==> src/rtl/ysyx_22040386_arb_pkg.sv <==
// Shared types and defaults for the IF/MEM memory arbiter.
package ysyx_22040386_arb_pkg;

   localparam int DEF_AW = 64;
   localparam int DEF_DW = 64;

   typedef enum logic [1:0] {
      ST_IDLE,
      ST_ISSUE,
      ST_WAIT
   } arb_state_t;

   typedef enum logic [1:0] {
      OWN_NONE,
      OWN_IF,
      OWN_MEM
   } arb_owner_t;

   // Streak counter must be able to hold the value MAX_MEM_STREAK itself.
   function automatic int streak_width(input int max_streak);
      return $clog2(max_streak + 1);
   endfunction

endpackage

==> src/rtl/ysyx_22040386_arb_sel.sv <==
// Winner selection: MEM first, but IF is forced through once MEM has won
// MAX_MEM_STREAK times in a row while IF was waiting.
module ysyx_22040386_arb_sel
   import ysyx_22040386_arb_pkg::*;
#(
   parameter int MAX_MEM_STREAK = 4,
   parameter int SW             = streak_width(MAX_MEM_STREAK)
) (
   input  logic          if_req,
   input  logic          mem_req,
   input  logic [SW-1:0] streak,
   output arb_owner_t    owner,
   output logic [SW-1:0] streak_nxt
);

   localparam logic [SW-1:0] STREAK_MAX = SW'(MAX_MEM_STREAK);

   always_comb begin
      owner      = OWN_NONE;
      streak_nxt = streak;
      if (mem_req && (streak < STREAK_MAX)) begin
         owner      = OWN_MEM;
         streak_nxt = if_req ? streak + SW'(1) : '0;
      end else if (if_req) begin
         owner      = OWN_IF;
         streak_nxt = '0;
      end else if (mem_req) begin
         owner      = OWN_MEM;
         streak_nxt = '0;
      end
   end

endmodule

==> src/rtl/ysyx_22040386_mem_arbiter.sv <==
// Two-requester (IF read-only, MEM read/write) to single bus arbiter, one
// transaction outstanding, registered bus payload.
//
// state    | meaning
// ---------+-----------------------------------------------------------
// ST_IDLE  | arbitrate; winner's payload is registered onto the bus
// ST_ISSUE | bus_valid held with stable payload until bus_ready
// ST_WAIT  | waiting for bus_rvalid; response routed to owner next cycle
module ysyx_22040386_mem_arbiter
   import ysyx_22040386_arb_pkg::*;
#(
   parameter int AW             = DEF_AW,
   parameter int DW             = DEF_DW,
   parameter int MAX_MEM_STREAK = 4
) (
   input  logic            i_ARB_clk,
   input  logic            i_ARB_rst_n,
   input  logic            i_ARB_if_req,
   input  logic [AW-1:0]   i_ARB_if_addr,
   output logic            o_ARB_if_gnt,
   output logic            o_ARB_if_rvalid,
   output logic [DW-1:0]   o_ARB_if_rdata,
   input  logic            i_ARB_mem_req,
   input  logic            i_ARB_mem_we,
   input  logic [AW-1:0]   i_ARB_mem_addr,
   input  logic [DW-1:0]   i_ARB_mem_wdata,
   input  logic [DW/8-1:0] i_ARB_mem_wmask,
   output logic            o_ARB_mem_gnt,
   output logic            o_ARB_mem_rvalid,
   output logic [DW-1:0]   o_ARB_mem_rdata,
   input  logic            i_ARB_flush,
   output logic            o_ARB_bus_valid,
   output logic            o_ARB_bus_we,
   output logic [AW-1:0]   o_ARB_bus_addr,
   output logic [DW-1:0]   o_ARB_bus_wdata,
   output logic [DW/8-1:0] o_ARB_bus_wmask,
   input  logic            i_ARB_bus_ready,
   input  logic            i_ARB_bus_rvalid,
   input  logic [DW-1:0]   i_ARB_bus_rdata
);

   localparam int SW = streak_width(MAX_MEM_STREAK);

   arb_state_t    state, state_nxt;
   arb_owner_t    owner, sel_owner;
   logic [SW-1:0] streak, sel_streak;
   logic          drop;
   logic          grant_now, bus_hs, resp_now, flush_hit, if_drop_resp;

   ysyx_22040386_arb_sel #(
      .MAX_MEM_STREAK(MAX_MEM_STREAK),
      .SW            (SW)
   ) u_sel (
      .if_req    (i_ARB_if_req),
      .mem_req   (i_ARB_mem_req),
      .streak    (streak),
      .owner     (sel_owner),
      .streak_nxt(sel_streak)
   );

   assign grant_now    = (state == ST_IDLE) && (sel_owner != OWN_NONE);
   assign bus_hs       = o_ARB_bus_valid && i_ARB_bus_ready;
   assign resp_now     = (state == ST_WAIT) && i_ARB_bus_rvalid;
   assign flush_hit    = i_ARB_flush && (owner == OWN_IF) && (state != ST_IDLE);
   // A flush in the same cycle as the response still discards it.
   assign if_drop_resp = drop || flush_hit;

   assign o_ARB_if_gnt  = bus_hs && (owner == OWN_IF);
   assign o_ARB_mem_gnt = bus_hs && (owner == OWN_MEM);

   always_ff @(posedge i_ARB_clk or negedge i_ARB_rst_n) begin
      if (!i_ARB_rst_n) state <= ST_IDLE;
      else              state <= state_nxt;
   end

   always_comb begin
      state_nxt = state;
      case (state)
         ST_IDLE:  if (grant_now)        state_nxt = ST_ISSUE;
         ST_ISSUE: if (i_ARB_bus_ready)  state_nxt = ST_WAIT;
         ST_WAIT:  if (i_ARB_bus_rvalid) state_nxt = ST_IDLE;
         default:                        state_nxt = ST_IDLE;
      endcase
   end

   always_ff @(posedge i_ARB_clk or negedge i_ARB_rst_n) begin
      if (!i_ARB_rst_n) begin
         owner            <= OWN_NONE;
         streak           <= '0;
         drop             <= 1'b0;
         o_ARB_bus_valid  <= 1'b0;
         o_ARB_bus_we     <= 1'b0;
         o_ARB_bus_addr   <= '0;
         o_ARB_bus_wdata  <= '0;
         o_ARB_bus_wmask  <= '0;
         o_ARB_if_rvalid  <= 1'b0;
         o_ARB_if_rdata   <= '0;
         o_ARB_mem_rvalid <= 1'b0;
         o_ARB_mem_rdata  <= '0;
      end else begin
         o_ARB_if_rvalid  <= 1'b0;
         o_ARB_mem_rvalid <= 1'b0;
         if (grant_now) begin
            owner           <= sel_owner;
            streak          <= sel_streak;
            o_ARB_bus_valid <= 1'b1;
            if (sel_owner == OWN_MEM) begin
               o_ARB_bus_we    <= i_ARB_mem_we;
               o_ARB_bus_addr  <= i_ARB_mem_addr;
               o_ARB_bus_wdata <= i_ARB_mem_wdata;
               o_ARB_bus_wmask <= i_ARB_mem_wmask;
            end else begin
               o_ARB_bus_we    <= 1'b0;
               o_ARB_bus_addr  <= i_ARB_if_addr;
               o_ARB_bus_wdata <= '0;
               o_ARB_bus_wmask <= '0;
            end
         end
         if (bus_hs)    o_ARB_bus_valid <= 1'b0;
         if (flush_hit) drop <= 1'b1;
         if (resp_now) begin
            drop  <= 1'b0;
            owner <= OWN_NONE;
            if (owner == OWN_MEM) begin
               o_ARB_mem_rvalid <= 1'b1;
               o_ARB_mem_rdata  <= o_ARB_bus_we ? '0 : i_ARB_bus_rdata;
            end else if (!if_drop_resp) begin
               o_ARB_if_rvalid <= 1'b1;
               o_ARB_if_rdata  <= i_ARB_bus_rdata;
            end
         end
      end
   end

endmodule

==> config.mk <==
export PLATFORM = asap7
export DESIGN_NAME = ysyx_22040386_mem_arbiter
export DESIGN_NICKNAME = d
export VERILOG_FILES = /design/src/rtl/ysyx_22040386_arb_pkg.sv /design/src/rtl/ysyx_22040386_arb_sel.sv /design/src/rtl/ysyx_22040386_mem_arbiter.sv
export SDC_FILE = /design/constraint.sdc
export NUM_CORES = 1
export LEC_CHECK = 0
export BUFFER_PORTS_ARGS = -buffer_cell BUFx2_ASAP7_75t_R
export CAP_MARGIN = 20
export CELL_PAD_IN_SITES_DETAIL_PLACEMENT = 0
export CELL_PAD_IN_SITES_GLOBAL_PLACEMENT = 1
export CORE_UTILIZATION = 43
export CORNER = WC
export CTS_BUF_LIST = BUFx16f_ASAP7_75t_R
export CTS_CLUSTER_DIAMETER = 40
export DETAILED_ROUTE_END_ITERATION = 8
export PLACE_DENSITY_LB_ADDON = 0.1
export SYNTH_ARGS = -nofsm -noshare
export SYNTH_HDL_FRONTEND = slang
export SYNTH_SLANG_ARGS = --single-unit
==> constraint.sdc <==
# times in ps, capacitances in fF
create_clock -name i_ARB_clk -period 1010 [get_ports i_ARB_clk]
set_input_delay 101 -clock i_ARB_clk [delete_from_list [all_inputs] [get_ports i_ARB_clk]]
set_output_delay 101 -clock i_ARB_clk [all_outputs]
set_load 3 [all_outputs]
==> asap7_excerpts/config.mk <==
# From asap7/config.mk (excerpt)
# The design's config.mk overrides what is set with ?=.
export DONT_USE_CELLS          = *x1p*_ASAP7* *xp*_ASAP7*
export DONT_USE_CELLS          += SDF* ICG*
export IO_PLACER_H             ?= M4
export IO_PLACER_V             ?= M5
export PLACE_DENSITY ?= 0.60
export MIN_ROUTING_LAYER       ?= M2
export MIN_CLK_ROUTING_LAYER   ?= M4
export MAX_ROUTING_LAYER       ?= M7
==> asap7_excerpts/tech.lef <==
# From asap7/lef/asap7_tech_1x_201209.lef (excerpt)
LAYER M1
  TYPE ROUTING ;
  DIRECTION VERTICAL ;
  PITCH 0.036 ;
  WIDTH 0.018 ;
END M1
LAYER M2
  TYPE ROUTING ;
  DIRECTION HORIZONTAL ;
  WIDTH 0.018 ;
  PITCH 0.045 0.036 ;
END M2
LAYER M3
  TYPE ROUTING ;
  DIRECTION VERTICAL ;
  PITCH 0.036 ;
  WIDTH 0.018 ;
END M3
LAYER M4
  TYPE ROUTING ;
  DIRECTION HORIZONTAL ;
  PITCH 0.048 ;
  WIDTH 0.024 ;
END M4
LAYER M5
  TYPE ROUTING ;
  DIRECTION VERTICAL ;
  PITCH 0.048 ;
  WIDTH 0.024 ;
END M5
LAYER M6
  TYPE ROUTING ;
  DIRECTION HORIZONTAL ;
  PITCH 0.064 ;
  WIDTH 0.032 ;
END M6
LAYER M7
  TYPE ROUTING ;
  DIRECTION VERTICAL ;
  PITCH 0.064 ;
  WIDTH 0.032 ;
  TYPE ROUTING ;
  DIRECTION VERTICAL ;
END M7
# From asap7/lef/asap7sc7p5t_28_R_1x_220121a.lef (excerpt)
SITE asap7sc7p5t
  CLASS CORE ;
  SIZE 0.054 BY 0.270 ;
END asap7sc7p5t
==> asap7_excerpts/setRC.tcl <==
# From asap7/setRC.tcl (excerpt)
# kohm/um and fF/um, for estimates until the routed wires are extracted.
set_layer_rc -layer M2 -resistance 4.62311E-02 -capacitance 1.84542E-01
set_layer_rc -layer M3 -resistance 3.63251E-02 -capacitance 1.53955E-01
set_layer_rc -layer M4 -resistance 2.03083E-02 -capacitance 1.89434E-01
set_layer_rc -layer M5 -resistance 1.93005E-02 -capacitance 1.71593E-01
set_layer_rc -layer M6 -resistance 1.18619E-02 -capacitance 1.76146E-01
set_layer_rc -layer M7 -resistance 1.25311E-02 -capacitance 1.47030E-01
set_wire_rc -signal -resistance 3.23151E-02 -capacitance 1.73323E-01
set_wire_rc -clock -resistance 5.13971E-02 -capacitance 1.44549E-01
==> asap7_excerpts/cells.lib <==
/* Parts of the Liberty data used for synthesis and timing (excerpt, values as in the source).
   Cells: for some kinds of gate, the type with the most instances after synthesis of run 1. Some
   cells of the worst setup path after synthesis of run 1 are included. Some of that path's arcs
   have their delay table, with only the index points near the path's slews and loads. All files
   have the units and conditions of the first. Everything else is left out. */
/* asap7/lib/NLDM/asap7sc7p5t_AO_RVT_SS_nldm_211120.lib.gz */
library (asap7sc7p5t_AO_RVT_SS_nldm_211120) {
  delay_model : table_lookup;
  capacitive_load_unit (1,ff);
  leakage_power_unit : "1pW";
  time_unit : "1ps";
  voltage_unit : "1V";
  nom_temperature : 100;
  nom_voltage : 0.63;
  operating_conditions (PVT_0P63V_100C) {
    process : 1;
    temperature : 100;
    voltage : 0.63;
  }
  lu_table_template (delay_template_7x7_x1) {
    variable_1 : input_net_transition;
    variable_2 : total_output_net_capacitance;
  }
  cell (AO21x1_ASAP7_75t_R) {
    area : 0.08748;
    leakage_power () {
      value : 1595.57;
    }
    pin (Y) {
      direction : output;
      function : "(A1 * A2) + (B)";
      max_capacitance : 46.08;
    }
    pin (A1) {
      direction : input;
      capacitance : 0.514506;
    }
    pin (A2) {
      direction : input;
      capacitance : 0.528252;
    }
    pin (B) {
      direction : input;
      capacitance : 0.529141;
    }
  }
  cell (AO21x2_ASAP7_75t_R) {
    area : 0.10206;
    pin (Y) {
      direction : output;
      function : "(A1 * A2) + (B)";
      max_capacitance : 92.16;
      timing () {
        related_pin : "A2";
        timing_sense : positive_unate;
        timing_type : combinational;
        cell_rise (delay_template_7x7_x1) {
          index_1 ("10, 20");
          index_2 ("1.44, 2.88");
          values ( \
            "30.8623, 36.6639", \
            "34.1196, 39.844" \
          );
        }
      }
    }
    pin (A1) {
      direction : input;
      capacitance : 0.514953;
    }
    pin (A2) {
      direction : input;
      capacitance : 0.529686;
    }
    pin (B) {
      direction : input;
      capacitance : 0.530288;
    }
  }
}
/* asap7/lib/NLDM/asap7sc7p5t_INVBUF_RVT_SS_nldm_220122.lib.gz */
library (asap7sc7p5t_INVBUF_RVT_SS_nldm_211120) {
  lu_table_template (delay_template_7x7_x1) {
    variable_1 : input_net_transition;
    variable_2 : total_output_net_capacitance;
  }
  cell (BUFx12f_ASAP7_75t_R) {
    area : 0.26244;
    pin (Y) {
      direction : output;
      function : "A";
      max_capacitance : 368.64;
      timing () {
        related_pin : "A";
        timing_sense : positive_unate;
        timing_type : combinational;
        cell_rise (delay_template_7x7_x1) {
          index_1 ("20, 40, 80, 160");
          index_2 ("5.76, 11.52, 23.04");
          values ( \
            "26.4584, 30.3715, 37.3318", \
            "32.95, 36.8993, 43.8158", \
            "42.113, 46.1799, 53.2984", \
            "54.9534, 59.3618, 66.6964" \
          );
        }
      }
    }
    pin (A) {
      direction : input;
      capacitance : 2.17579;
    }
  }
  cell (INVx1_ASAP7_75t_R) {
    area : 0.04374;
    leakage_power () {
      value : 707.158;
    }
    pin (Y) {
      direction : output;
      function : "!A";
      max_capacitance : 46.08;
    }
    pin (A) {
      direction : input;
      capacitance : 0.578766;
    }
  }
}
/* asap7/lib/NLDM/asap7sc7p5t_OA_RVT_SS_nldm_211120.lib.gz */
library (asap7sc7p5t_OA_RVT_SS_nldm_211120) {
  cell (OA21x2_ASAP7_75t_R) {
    area : 0.10206;
    leakage_power () {
      value : 2495.68;
    }
    pin (Y) {
      direction : output;
      function : "(A1 * B) + (A2 * B)";
      max_capacitance : 92.16;
    }
    pin (A1) {
      direction : input;
      capacitance : 0.513005;
    }
    pin (A2) {
      direction : input;
      capacitance : 0.542924;
    }
    pin (B) {
      direction : input;
      capacitance : 0.531608;
    }
  }
}
/* asap7/lib/NLDM/asap7sc7p5t_SEQ_RVT_SS_nldm_220123.lib */
library (asap7sc7p5t_SEQ_RVT_SS_nldm_220123) {
  lu_table_template (delay_template_7x7) {
    variable_1 : input_net_transition;
    variable_2 : total_output_net_capacitance;
  }
  cell (DFFASRHQNx1_ASAP7_75t_R) {
    area : 0.37908;
    leakage_power () {
      value : 4004.39;
    }
    pin (QN) {
      direction : output;
      function : "IQN";
      max_capacitance : 46.08;
      timing () {
        related_pin : "CLK";
        timing_sense : non_unate;
        timing_type : rising_edge;
        cell_fall (delay_template_7x7) {
          index_1 ("5, 10");
          index_2 ("2.88, 5.76, 11.52");
          values ( \
            "103.894, 124.444, 157.11", \
            "105.75, 126.286, 158.988" \
          );
        }
      }
    }
    pin (CLK) {
      direction : input;
      capacitance : 0.433982;
    }
    pin (D) {
      direction : input;
      capacitance : 0.527811;
    }
    pin (RESETN) {
      direction : input;
      capacitance : 0.704025;
    }
    pin (SETN) {
      direction : input;
      capacitance : 1.02641;
    }
    ff (IQN,IQNN) {
      clear : "!SETN";
      clocked_on : "CLK";
      next_state : "!D";
      preset : "!RESETN";
    }
  }
}
/* asap7/lib/NLDM/asap7sc7p5t_SIMPLE_RVT_SS_nldm_211120.lib.gz */
library (asap7sc7p5t_SIMPLE_RVT_SS_nldm_211120) {
  lu_table_template (delay_template_7x7_x1) {
    variable_1 : input_net_transition;
    variable_2 : total_output_net_capacitance;
  }
  cell (AND2x4_ASAP7_75t_R) {
    area : 0.1458;
    pin (Y) {
      direction : output;
      function : "(A * B)";
      max_capacitance : 184.32;
      timing () {
        related_pin : "A";
        timing_sense : positive_unate;
        timing_type : combinational;
        cell_fall (delay_template_7x7_x1) {
          index_1 ("40, 80, 160");
          index_2 ("2.88, 5.76");
          values ( \
            "41.166, 45.7894", \
            "52.9337, 57.8123", \
            "68.7094, 74.0895" \
          );
        }
      }
    }
    pin (A) {
      direction : input;
      capacitance : 0.952813;
    }
    pin (B) {
      direction : input;
      capacitance : 0.914873;
    }
  }
  cell (NAND3x2_ASAP7_75t_R) {
    area : 0.2916;
    pin (Y) {
      direction : output;
      function : "(!A) + (!B) + (!C)";
      max_capacitance : 92.16;
      timing () {
        related_pin : "B";
        timing_sense : negative_unate;
        timing_type : combinational;
        cell_rise (delay_template_7x7_x1) {
          index_1 ("20, 40, 80");
          index_2 ("1.44, 2.88");
          values ( \
            "23.1316, 28.1018", \
            "30.3091, 35.4245", \
            "40.782, 47.8488" \
          );
        }
      }
    }
    pin (A) {
      direction : input;
      capacitance : 2.46724;
    }
    pin (B) {
      direction : input;
      capacitance : 2.40927;
    }
    pin (C) {
      direction : input;
      capacitance : 2.20627;
    }
  }
  cell (OR4x2_ASAP7_75t_R) {
    area : 0.11664;
    pin (Y) {
      direction : output;
      function : "(A) + (B) + (C) + (D)";
      max_capacitance : 92.16;
      timing () {
        related_pin : "D";
        timing_sense : positive_unate;
        timing_type : combinational;
        cell_fall (delay_template_7x7_x1) {
          index_1 ("5, 10, 20, 40");
          index_2 ("1.44, 2.88, 5.76");
          values ( \
            "70.5259, 77.8506, 89.2676", \
            "71.624, 78.9648, 90.3774", \
            "73.4772, 80.8113, 92.2387", \
            "76.6052, 83.9316, 95.3649" \
          );
        }
      }
    }
    pin (A) {
      direction : input;
      capacitance : 0.552405;
    }
    pin (B) {
      direction : input;
      capacitance : 0.507768;
    }
    pin (C) {
      direction : input;
      capacitance : 0.505396;
    }
    pin (D) {
      direction : input;
      capacitance : 0.523285;
    }
  }
}
# After elaboration in Yosys (flattened, before gate mapping)
# Index checks and enable logic that the tools add are counted.
# word_totals
ff_bits	276
word_cells	72
# classes
bitwise	2
n_mux	27
n_eq_ne	8
addsub	1
reduce_logical	20
magnitude_cmp	1
# ops
cell	n
2-to-1 mux 64 bit	3
2-to-1 mux 2 bit	8
2-to-1 mux 3 bit	4
2-to-1 mux 1 bit	10
nonzero test 2 bit	5
logical AND 1 bit	8
2-to-1 mux 8 bit	1
== test 2 bit, second input constant	3
!= test 2 bit, second input constant	3
case mux 2 bit (3 select lines)	1
AND reduction 3 bit	2
== test 2 x 1 -> 1 bit, second input constant	2
AND reduction 2 bit	2
adder 3 x 1 -> 3 bit, second input constant	1
< comparator 3 bit, second input constant	1
nonzero test 3 bit	1
logical NOT 2 bit	1
NOT 1 bit	2
logical OR 1 bit	1

# Logic depth before layout (Yosys ltp)
# Gate-level depths: netlist of run 1.
# logic_depth
ltp_word	7
depth_mapped	6
mapped_depth_nobuf	4

# By module
# From an unflattened synthesis of run 1, not the netlist that was laid out.
# hier_totals
hier_cells	1302
hier_area_um2	191.100
# modules_own_cells
mod	seq_area_each_um2	n_inst	area_per_inst_um2	cells_per_inst
ysyx_22040386_mem_arbiter	104.626	1	189.934	1290
ysyx_22040386_arb_sel	0.000	1	1.166	12

# Worst setup path before layout of run 1
# OpenSTA, ideal clock, no wires.
# synth_timing
kind	register to register
start	register state[1]
end	register o_ARB_if_rdata[10]
slack_ps	598.0
n_path_buf	2
stages_incl_launch_ff	7
setup_time_ps	34.1
arrival_time_ps	377.9
t_required_ps	975.9
cell_sequence	DFFASRHQNx1 -> AND2x4 -> OR4x2 -> NAND3x2 -> BUFx12f -> BUFx12f -> AO21x2
# synth_via
elab_chain_len	5
word_cells_on_any_way	7
# synth_rtl
item	line_no	source
from (decl)	ysyx_22040386_mem_arbiter.sv:44	arb_state_t state, state_nxt;
from (signal assigned)	ysyx_22040386_mem_arbiter.sv:73	else state <= state_nxt;
nonzero test 2 bit	ysyx_22040386_mem_arbiter.sv:64	assign flush_hit = i_ARB_flush && (owner == OWN_IF) && (state != ST_IDLE);
logical AND 1 bit	ysyx_22040386_mem_arbiter.sv:64	
logical OR 1 bit	ysyx_22040386_mem_arbiter.sv:66	assign if_drop_resp = drop || flush_hit;
NOT 1 bit (no line)	-	
AND reduction 3 bit (no line) (*)	-	
to (signal assigned)	ysyx_22040386_mem_arbiter.sv:129	o_ARB_if_rdata <= i_ARB_bus_rdata;
to (decl)	ysyx_22040386_mem_arbiter.sv:22	output logic [DW-1:0] o_ARB_if_rdata,
# Mark *: on every way between the ends. The rest lies on a longest branch, timed or not.
# A chain may end at the register's enable or synchronous reset.

# Worst setup path after layout of run 1
# layout_timing
start	register state[1]
end	register o_ARB_if_rdata[35]
# The elaborated chain is that of the path after synthesis.

# Cells and area after synthesis of run 1, for the excerpt's cell types
# synth_cell_usage
cell_type	n	area_um2
INVx1	283	12.378
DFFASRHQNx1	276	104.626
AO21x1	137	11.985
OA21x2	128	13.064
AO21x2	57	5.817
BUFx12f	12	3.149
NAND3x2	1	0.292
AND2x4	1	0.146
OR4x2	1	0.117
other types (17)	394	39.643
all cells	1290	191.217

# Slew, load and delay along the worst setup path after synthesis of run 1
# OpenSTA, ideal clock, no wires.
# synth_path_start
kind	register to register
launch_clock_arrival_ps	0.0
# synth_arcs
cell_type	pins	edges	input_slew_ps	fanout	load_cap_fF	cell_delay_ps	out_arrival_ps
DFFASRHQNx1	CLK -> QN	rise -> fall	0.0	7	3.77	108.4	108.4
AND2x4	A -> Y	fall -> fall	68.4	4	2.72	49.3	157.7
OR4x2	D -> Y	fall -> fall	16.6	3	5.00	88.6	246.3
NAND3x2	B -> Y	fall -> rise	47.0	2	2.76	37.2	283.4
BUFx12f	A -> Y	rise -> rise	42.0	10	13.52	38.6	322.0
BUFx12f	A -> Y	rise -> rise	24.2	10	5.30	27.5	349.5
AO21x2	A2 -> Y	rise -> rise	13.7	1	0.53	28.4	377.9
# synth_capture
arrival_time_ps	377.9
t_required_ps	975.9
slack_ps	598.0

==> results.toml, run 1 <==
[routing]
average_wire_per_cell_in_the_routed_design_um = 2.490
routed_wl_um = 5469
antenna_left = 0
viasPerCell = 6.939
drt_first_pass_iters = 4
vias = 15239
detail_route.drc_violations = 0
drt_iter0_markers = 430

[clocking]
clkSinkCount = 276
cts_repair_resize_count = 0
clk_pin_slew_ps = 23
root_buffer = "BUFx16f"
cts_htree_levels = 1
clk-insertion-delay-late_ps = 96
clock_tree.buffer_depth = 3
cts-buffers-inserted = 17
cts_tree = "done"
cts_post_setup_buffers_inserted = 0
hold_buffers = 0

[power_and_ir_drop]
power.static_leakage_nw = 2283
seq_power_share_pct = 35.6
switching_share_pct = 37.49
intPower_uw = 799.3
sw_power_uw = 480.8
ir_worst_vdd_mv = 2.083
power_density_nw_per_um2 = 5245
share_clk_of_total_power_pct = 14.3
relative_contribution_of_combinational_cells_to_total_power_pct = 50.1

[cells_and_area]
drive_gt1_share_pct = 44.66
utilization_pct = 55.85
fill_count = 2524
flow.area_growth_from_synthesis_pct = 27.88
antenna-diode-count = 0
final_cell_count_no_fill = 2196
total_nets_final = 2304

[critical_path]
timing.critical_path.slowest_cell_delay_ps = 145
path_class = "register to register"
critical-path-slowest-cell = "NAND3x2"
timing.critical_path.fanout_max = 36
start_kind = "register"
worstSetupEndpointType = "register"
required_ps = 1072
crit_arrival_ps = 758
timing.critical_path.cells = "AND2x4 -> OR4x2 -> NAND3x2 -> BUFx2 -> AO21x2"

[timing]
slew_violations = 0
tightest_slew_ps = 282.6
setup_violating_endpoint_count_in_the_final_report = 0
totalNegativeSetupSlack_ps = 0
final_min_period_over_clock_period_pct = 68.88
finalClockSkew_ps = 7.551
grt_setup_unrepaired = "no"
post-route-min-period_ps = 695.7
hold_viol_final = 0
finalHoldWorstSlack_ps = 6.809
setup_ws_ps = 314.3
max_clock_freq_mhz = 1437
max-slew-margin-rel_pct = 11.69

[placed_design]
io_buffers = 541
place_ws_ps = 323.3
detailedPlacementHpwl_um = 4011
placed_cells = 2167
gpl.final_weighted_congestion = 0.5856

[floorplan]
ios = 542
die_area_um2 = 533.0
core_um2 = 437.8
core_rows = 77
fp.dieH_um = 23.09
floorplan.initialDensity_pct = 43.67
die_w_um = 23.09

[synth]
yosys.area.top_type_share_pct = 54.72
synthTopCellsByCount = "INVx1, DFFASRHQNx1, AO21x1"
syn-cell-area_um2 = 191.2
post_synth.cell_area_avg_um2 = 0.1482
synthMostInstantiatedCell = "INVx1"
synthDistinctLibCells = 26
syn_inst = 1290
synth-seq-cells = 276
yosys_most_used_dff = "DFFASRHQNx1"
synth-warning-count = 1
yosys.area.top_type = "DFFASRHQNx1"
synthArstFlopShare_pct = 100.0
yosys-top-cells-area = "DFFASRHQNx1, OA21x2, INVx1"
ys_seq_area_share_pct = 54.72

[global_routing]
track_usage_pct = 11.88
grt_start_max_net_pins = 138
grt_pass1_vias = 13628
overflow = 0
grt_pass1_wl_um = 7985

[hold_path]
holdCritPathClass = "input pin to async pin"

[run]
timing.max_cap.violations = 0

[status]
outcome = "finished clean"
[logic make-up (layout without fill, tap and decap cells)]
group,after synthesis,after routing,synth area share (%)
AO/OA/AOI/OAI,471,471,25.79
buffers and inverters,394,871,12.03
flip-flops,276,276,54.72
AND/OR/NAND/NOR,148,148,7.442
other,1,276,0.02287
[state kept, by name (all words and copies together) (netlist names), 2 cells and up]
name	flops
o_ARB_bus_wmask	8
owner	2
state	2
o_ARB_bus_wdata	64
streak	3
o_ARB_if_rdata	64
o_ARB_bus_addr	64
o_ARB_mem_rdata	64
[layout make-up]
type / count / area [µm²] / area share [%]
flip-flops and latches: 276 / 104.6 / 42.79
multi-input cells: 619 / 63.54 / 25.99
repair buffers: 559 / 41.12 / 16.81
inverters: 283 / 12.42 / 5.080
tie cells: 276 / 12.07 / 4.937
clock buffers: 17 / 5.453 / 2.230
well taps: 154 / 4.491 / 1.837
clock inverters: 12 / 0.8019 / 0.3279
[through the flow]
stage                     cell area (µm²)  power, mW
after floorplan                     203.2     0.9198
final                               244.5      1.282
after CTS                           244.5      1.290
after detailed placement            238.3      1.106
after global routing                244.5      1.329
after global placement              238.3      1.102
[routing by layer]
layer / GRT usage [%] / up-vias / wire length, µm
M2: 25.64 / 8245 / 1857
M3: 21.86 / 1128 / 2422
M5: 6.509 / 4 / 520
M1: - / 5451 / -
M6: 0 / 0 / 0
M4: 5.236 / 411 / 667
M7: 0 / - / 0
[power by group through the flow]
stage                     logic (mW)  registers, mW  clock network (mW)
after detailed placement       0.644          0.462                   0
after CTS                      0.647          0.457               0.186
after floorplan                0.463          0.456                   0
after global placement         0.642          0.461                   0
final                          0.642          0.457               0.184
after global routing           0.674          0.462               0.194
[final timing paths]
kind	startpoint	end	slack [ps]	cells after the start
min reg2reg	o_ARB_if_rdata[0]	o_ARB_if_rdata[0]	89	1
min	i_ARB_rst_n	o_ARB_bus_wmask[6]	7	1
min in group i_ARB_clk	i_ARB_mem_wdata[7]	o_ARB_bus_wdata[7]	30	2
max in group asynchronous	i_ARB_rst_n	o_ARB_bus_addr[23]	746	2
max reg2reg	state[1]	o_ARB_if_rdata[35]	314	5
max	state[1]	o_ARB_if_rdata[35]	314	5
[placed cells by master (no fill, tap or decap)]
master / n
INVx1: 281
AND2x4: 1
OR5x1: 1
BUFx3: 7
BUFx2: 548
AO21x2: 57
DFFASRHQNx1: 276
BUFx6f: 1
BUFx16f: 17
OAI21x1: 2
BUFx8: 1
NAND3x2: 1
AO21x1: 137
OR3x1: 4
INVx3: 4
OA211x2: 68
AND2x2: 2
TIEHIx1: 276
INVx2: 8
AND4x1: 66
NAND2x1: 2
OR4x2: 1
OR2x2: 64
AO32x1: 2
OA21x2: 128
AOI21x1: 4
AO22x1: 73
AND3x1: 3
BUFx5: 2
NOR2x1: 3
INVx4: 2
[worst max-delay path: cells and delay by family (launching register included)]
family | cells | cell delay, ps
compound gates | 1 | 63
buf+inv | 1 | 134
flops | 1 | 120
simple gates | 3 | 328
Note: power is estimated with default switching activity, not from simulation.
==> run 2: changes to the inputs <==
- ABC_AREA: not set -> 1
- CORE_UTILIZATION: 43 -> 37
- clock period: 1010 -> 620 ps (I/O delays scaled with it)
==> results.toml, run 2 <==
[hold_path]
worst_hold_path.endpoint = "o_ARB_if_rdata[60]"
min_path_cells = 3
holdCritPathClass = "input pin to register"
hp-start = "i_ARB_bus_rdata[60]"

[timing]
max_clock_freq_mhz = 1870
post-route-min-period_ps = 534.7
final_min_period_over_clock_period_pct = 86.24
hold_viol_final = 0
finalHoldWorstSlack_ps = 4.874
finalClockSkew_ps = 7.644
totalNegativeSetupSlack_ps = 0
grt_setup_unrepaired = "no"
max-slew-margin-rel_pct = 21.94
setup_violating_endpoint_count_in_the_final_report = 0
slew_violations = 0
tightest_slew_ps = 249.8

[placed_design]
io_buffers = 541
detailedPlacementHpwl_um = 4605
gpl.final_weighted_congestion = 0.5840

[synth]
synth-seq-cells = 276
post_synth.cell_area_avg_um2 = 0.1432
synthArstFlopShare_pct = 100.0
ys_seq_area_share_pct = 49.15
synthTopCellsByCount = "INVx1, DFFASRHQNx1, OAI21x1"
synthDistinctLibCells = 26
yosys.area.top_type_share_pct = 49.15
yosys.area.top_type = "DFFASRHQNx1"
synth-warning-count = 1
synthMostInstantiatedCell = "INVx1"
syn-cell-area_um2 = 212.9
yosys-top-cells-area = "DFFASRHQNx1, OAI21x1, NAND2x1"
yosys_most_used_dff = "DFFASRHQNx1"
syn_inst = 1487

[floorplan]
core_rows = 88
ios = 542
floorplan.initialDensity_pct = 37.45
core_um2 = 568.4
fp.dieH_um = 25.99
die_area_um2 = 675.3
die_w_um = 25.99

[critical_path]
timing.critical_path.fanout_max = 32
worst_r2r_startpoint = "state[0]"
crit_arrival_ps = 591
rrSetupSlack_ps = 85
r2r.worst_path.cells = 5
worstSetupEndpointType = "register"
path_class = "register to register"
required_ps = 676
critical_path.reg2reg.endpoint = "o_ARB_bus_wdata[18]"
timing.critical_path.from = "state[0]"
start_kind = "register"

[global_routing]
grt_pass1_wl_um = 9208
grt_pass1_vias = 16293
grt_use_m3_pct = 20.08
grt-busiest-layer = "M2"
grt_start_max_net_pins = 78
global_route.usage.m2_pct = 24.12
gr-usage-m4_pct = 5.010
overflow = 0
track_usage_pct = 10.73

[routing]
drt_iter0_markers = 228
viasPerCell = 6.307
average_wire_per_cell_in_the_routed_design_um = 2.241
routed_wl_um = 6051
detail_route.drc_violations = 0
drt_first_pass_iters = 4
vias = 17030
antenna_left = 0

[cells_and_area]
final_common_cell = "BUFx2"
antenna-diode-count = 0
utilization_pct = 50.91
fill_count = 3251
layout.cells.most_common_list = "BUFx2, INVx1, DFFASRHQNx1, TIEHIx1, OAI21x1"
total_nets_final = 2785
flow.area_growth_from_synthesis_pct = 35.92
drive_gt1_share_pct = 34.79

[power_and_ir_drop]
power.static_leakage_nw = 2635
power_density_nw_per_um2 = 8331
ir_worst_vdd_mv = 2.853

[run]
timing.max_cap.violations = 0

[clocking]
cts-buffers-inserted = 18
cts_tree = "done"
clk_pin_slew_ps = 22
root_buffer = "BUFx16f"
cts_repair_resize_count = 0
clkSinkCount = 276
clk-insertion-delay-late_ps = 98
cts_htree_levels = 1
clock_tree.buffer_depth = 3

[status]
outcome = "finished clean"
[run 2: what timing repair did]
action	CTS	global route
endpoints found under the hold margin	253	10
hold buffers	247	1
setup buffers	0	0
[run 2: worst max-delay path by stage]
stage	end	slack [ps]	depth (start not counted)
final	o_ARB_bus_wdata[18]	85	5
after global routing	o_ARB_mem_gnt	67	5
after global placement	o_ARB_bus_wdata[19]	105	5
after floorplan	o_ARB_bus_addr[34]	245	8
after CTS	o_ARB_mem_gnt	84	5
after detailed placement	o_ARB_bus_wdata[20]	101	5
[run 2: power by group]
group          leakage, nW  internal [mW]  switching (mW)  total, mW
clock                  144          0.169           0.152      0.321
combinational         1860          0.494           0.774       1.27
sequential             631          0.705           0.115      0.820
total                 2630           1.37            1.04       2.41
[run 2: critical path, stage by stage (launching register included)]
cell and delay (ps):
DFFASRHQNx1 125, NAND2x1 58, AOI21x1 56, BUFx5 95, BUFx5 99, OAI22x1 34
[run 2: layout make-up]
| cell class | count | area [µm²] | area share (%) |
|---|---|---|---|
| multi-input cells | 754 | 83.12 | 28.73 |
| clock buffers | 19 | 6.094 | 2.106 |
| flip-flops and latches | 276 | 104.6 | 36.16 |
| clock inverters | 12 | 0.7290 | 0.2520 |
| repair buffers | 830 | 61.79 | 21.36 |
| tie cells | 276 | 12.07 | 4.172 |
| inverters | 357 | 15.78 | 5.452 |
| well taps | 176 | 5.132 | 1.774 |
[run 2: logic make-up (layout without fill, tap and decap cells)]
family                 Yosys count  after routing  share of synthesized area, %
flip-flops                     276            276                         49.15
buffers and inverters          456           1218                         11.79
XOR/XNOR                         1              1                       0.07534
other                            1            276                       0.02055
AO/OA/AOI/OAI                  342            342                         19.66
AND/OR/NAND/NOR                411            411                         19.31
[run 2: per-stage QoR]
stage	std cells	setup slack, ps	power [mW]	cell area (µm²)
final	2700	85.28	2.411	289.3
after global routing	2700	67.07	2.514	289.3
after CTS	2699	83.96	2.432	289.3
after detailed placement	2421	100.6	2.029	264.4
after global placement	2421	104.8	2.025	264.4
after floorplan	1762	244.8	1.671	224.9
[run 2: per-layer routing]
metal  up-vias  wire length (µm)  share of wire, %
M1        6339                 -                 -
M2        9285              2257                37
M3        1053              2696                45
M4         347               712                12
M5           6               384               6.3
M6           0                 0                 0
M7           -                 0                 0
==> run 3: changes to the inputs <==
- ABC_AREA: 1 -> 0
- CORE_UTILIZATION: 37 -> 36
==> results.toml, run 3 (synthesized netlist as in run 1, its figures left out) <==
[status]
outcome = "finished clean"

[routing]
average_wire_per_cell_in_the_routed_design_um = 2.487
drt-m2-wl_um = 2025
drt_first_pass_iters = 4
antenna_left = 0
detail_route.drc_violations = 0
m3_routed_length_um = 2469
viasPerCell = 6.790
dr_wl_m4_um = 721
routed_wl_um = 5708
drt_iter0_markers = 239
vias = 15582

[power_and_ir_drop]
power.static_leakage_nw = 2404
intPower_mw = 1.331
switching_share_pct = 37.36
ir_worst_vdd_mv = 2.279
relative_contribution_of_combinational_cells_to_total_power_pct = 49.9
seq_power_share_pct = 34.8
share_clk_of_total_power_pct = 15.3
sw_power_uw = 795.4
power_density_nw_per_um2 = 8424

[global_routing]
track_usage_pct = 10.62
grt_start_max_net_pins = 140
grt_pass1_vias = 14351
overflow = 0
grt_pass1_wl_um = 8320

[floorplan]
core_um2 = 527.9
die_area_um2 = 627.3
floorplan.initialDensity_pct = 36.22
die_w_um = 25.05
fp.dieH_um = 25.05
ios = 542
core_rows = 85

[clocking]
cts_htree_levels = 1
clk_pin_slew_ps = 22
clkSinkCount = 276
cts-buffers-inserted = 18
clock_tree.buffer_depth = 3
cts_tree = "done"
clk-insertion-delay-late_ps = 99
root_buffer = "BUFx16f"

[timing]
hold_viol_final = 0
max-slew-margin-rel_pct = 15.92
setup_ws_ps = 112.8
post-route-min-period_ps = 507.2
finalClockSkew_ps = 9.310
max_clock_freq_mhz = 1972
grt_setup_unrepaired = "no"
final_min_period_over_clock_period_pct = 81.80
totalNegativeSetupSlack_ps = 0
setup_violating_endpoint_count_in_the_final_report = 0
tightest_slew_ps = 269.0
slew_violations = 0

[cells_and_area]
final_common_cell = "BUFx2"
drive_gt1_share_pct = 46.73
final_cell_count_no_fill = 2295
layout.cells.most_common_list = "BUFx2, INVx1, DFFASRHQNx1, TIEHIx1, AO21x1"
antenna-diode-count = 0
stdcell_area_um2 = 252.7
flow.area_growth_from_synthesis_pct = 32.16
total_nets_final = 2385

[critical_path]
required_ps = 684
path_class = "register to register"
crit_arrival_ps = 571
timing.critical_path.fanout_max = 26
start_kind = "register"
worstSetupEndpointType = "register"

[placed_design]
gpl.final_weighted_congestion = 0.5733
io_buffers = 541
place_ws_ps = 122.5
detailedPlacementHpwl_um = 4170
placed_cells = 2185
placedInstanceArea_um2 = 239.4

[hold_path]
holdCritPathClass = "input pin to register"

[run]
timing.max_cap.violations = 0
run 3: cell types whose count changed in the layout (fill, tap and decap cells not counted), sizes merged, moves of 74 or more:
| cell | previous run | this run |
|---|---|---|
| OAI21 | 260 | 2 |
| NAND2 | 200 | 2 |
| BUF | 849 | 658 |
| AO21 | 5 | 194 |
| OA21 | 2 | 128 |
| INV | 369 | 295 |
run 3: metal layers:
metal  GRT usage [%]  vias up
M7                 0        -
M6                 0        0
M5             5.121        4
M4             5.368      365
M3             19.31     1101
M2             23.03     8497
M1                 -     5615
run 3: worst paths after layout:
check	to	start	slack (ps)	depth (start not counted)
max in group asynchronous	o_ARB_bus_wdata[8]	i_ARB_rst_n	399	4
worst min-delay path	o_ARB_bus_valid	i_ARB_bus_ready	8	3
worst min register to register	o_ARB_if_rdata[0]	o_ARB_if_rdata[0]	85	1
min in group asynchronous	o_ARB_mem_rdata[15]	i_ARB_rst_n	18	3
worst max-delay path	o_ARB_if_rdata[8]	state[1]	113	5
worst max register to register	o_ARB_if_rdata[8]	state[1]	113	5
run 3: critical path, stage by stage, from the launching register on:
cell and delay, ps:
DFFASRHQNx1 121, AND2x4 53, OR4x2 82, NAND3x2 74, BUFx5 85, AO21x2 46
run 3: timing repair:
| action | in CTS | in global routing |
|---|---|---|
| resized for setup | 0 | 0 |
| hold buffers | 77 | 0 |
| hold endpoints to repair | 134 | 0 |
| setup buffers | 0 | 0 |
run 3: stage by stage:
step	util, %	hold slack, ps	total power [mW]
6_report	47.87	7.951	2.129
5_1_grt	47.87	5.499	2.211
4_1_cts	47.79	5.460	2.143
3_5_place_dp	45.34	85.59	1.807
3_3_place_gp	45.34	85.23	1.804
2_1_floorplan	-	33.75	1.497
run 3: cell type report:
class	instances	area, µm²
Sequential cell	276	104.6
Inverter	283	12.42
Tie cell	276	12.07
Fill cell	2980	275.2
Timing Repair Buffer	639	47.81
Multi-Input combinational cell	619	63.54
Clock buffer	19	6.094
Clock inverter	13	1.196
Tap cell	170	4.957
run 3: power groups by stage:
stage / combinational (mW) / sequential, mW / clock [mW]
after CTS: 1.07 / 0.742 / 0.333
after global placement: 1.06 / 0.749 / 0
final: 1.06 / 0.741 / 0.326
after global routing: 1.12 / 0.750 / 0.342
after floorplan: 0.754 / 0.743 / 0
after detailed placement: 1.06 / 0.750 / 0
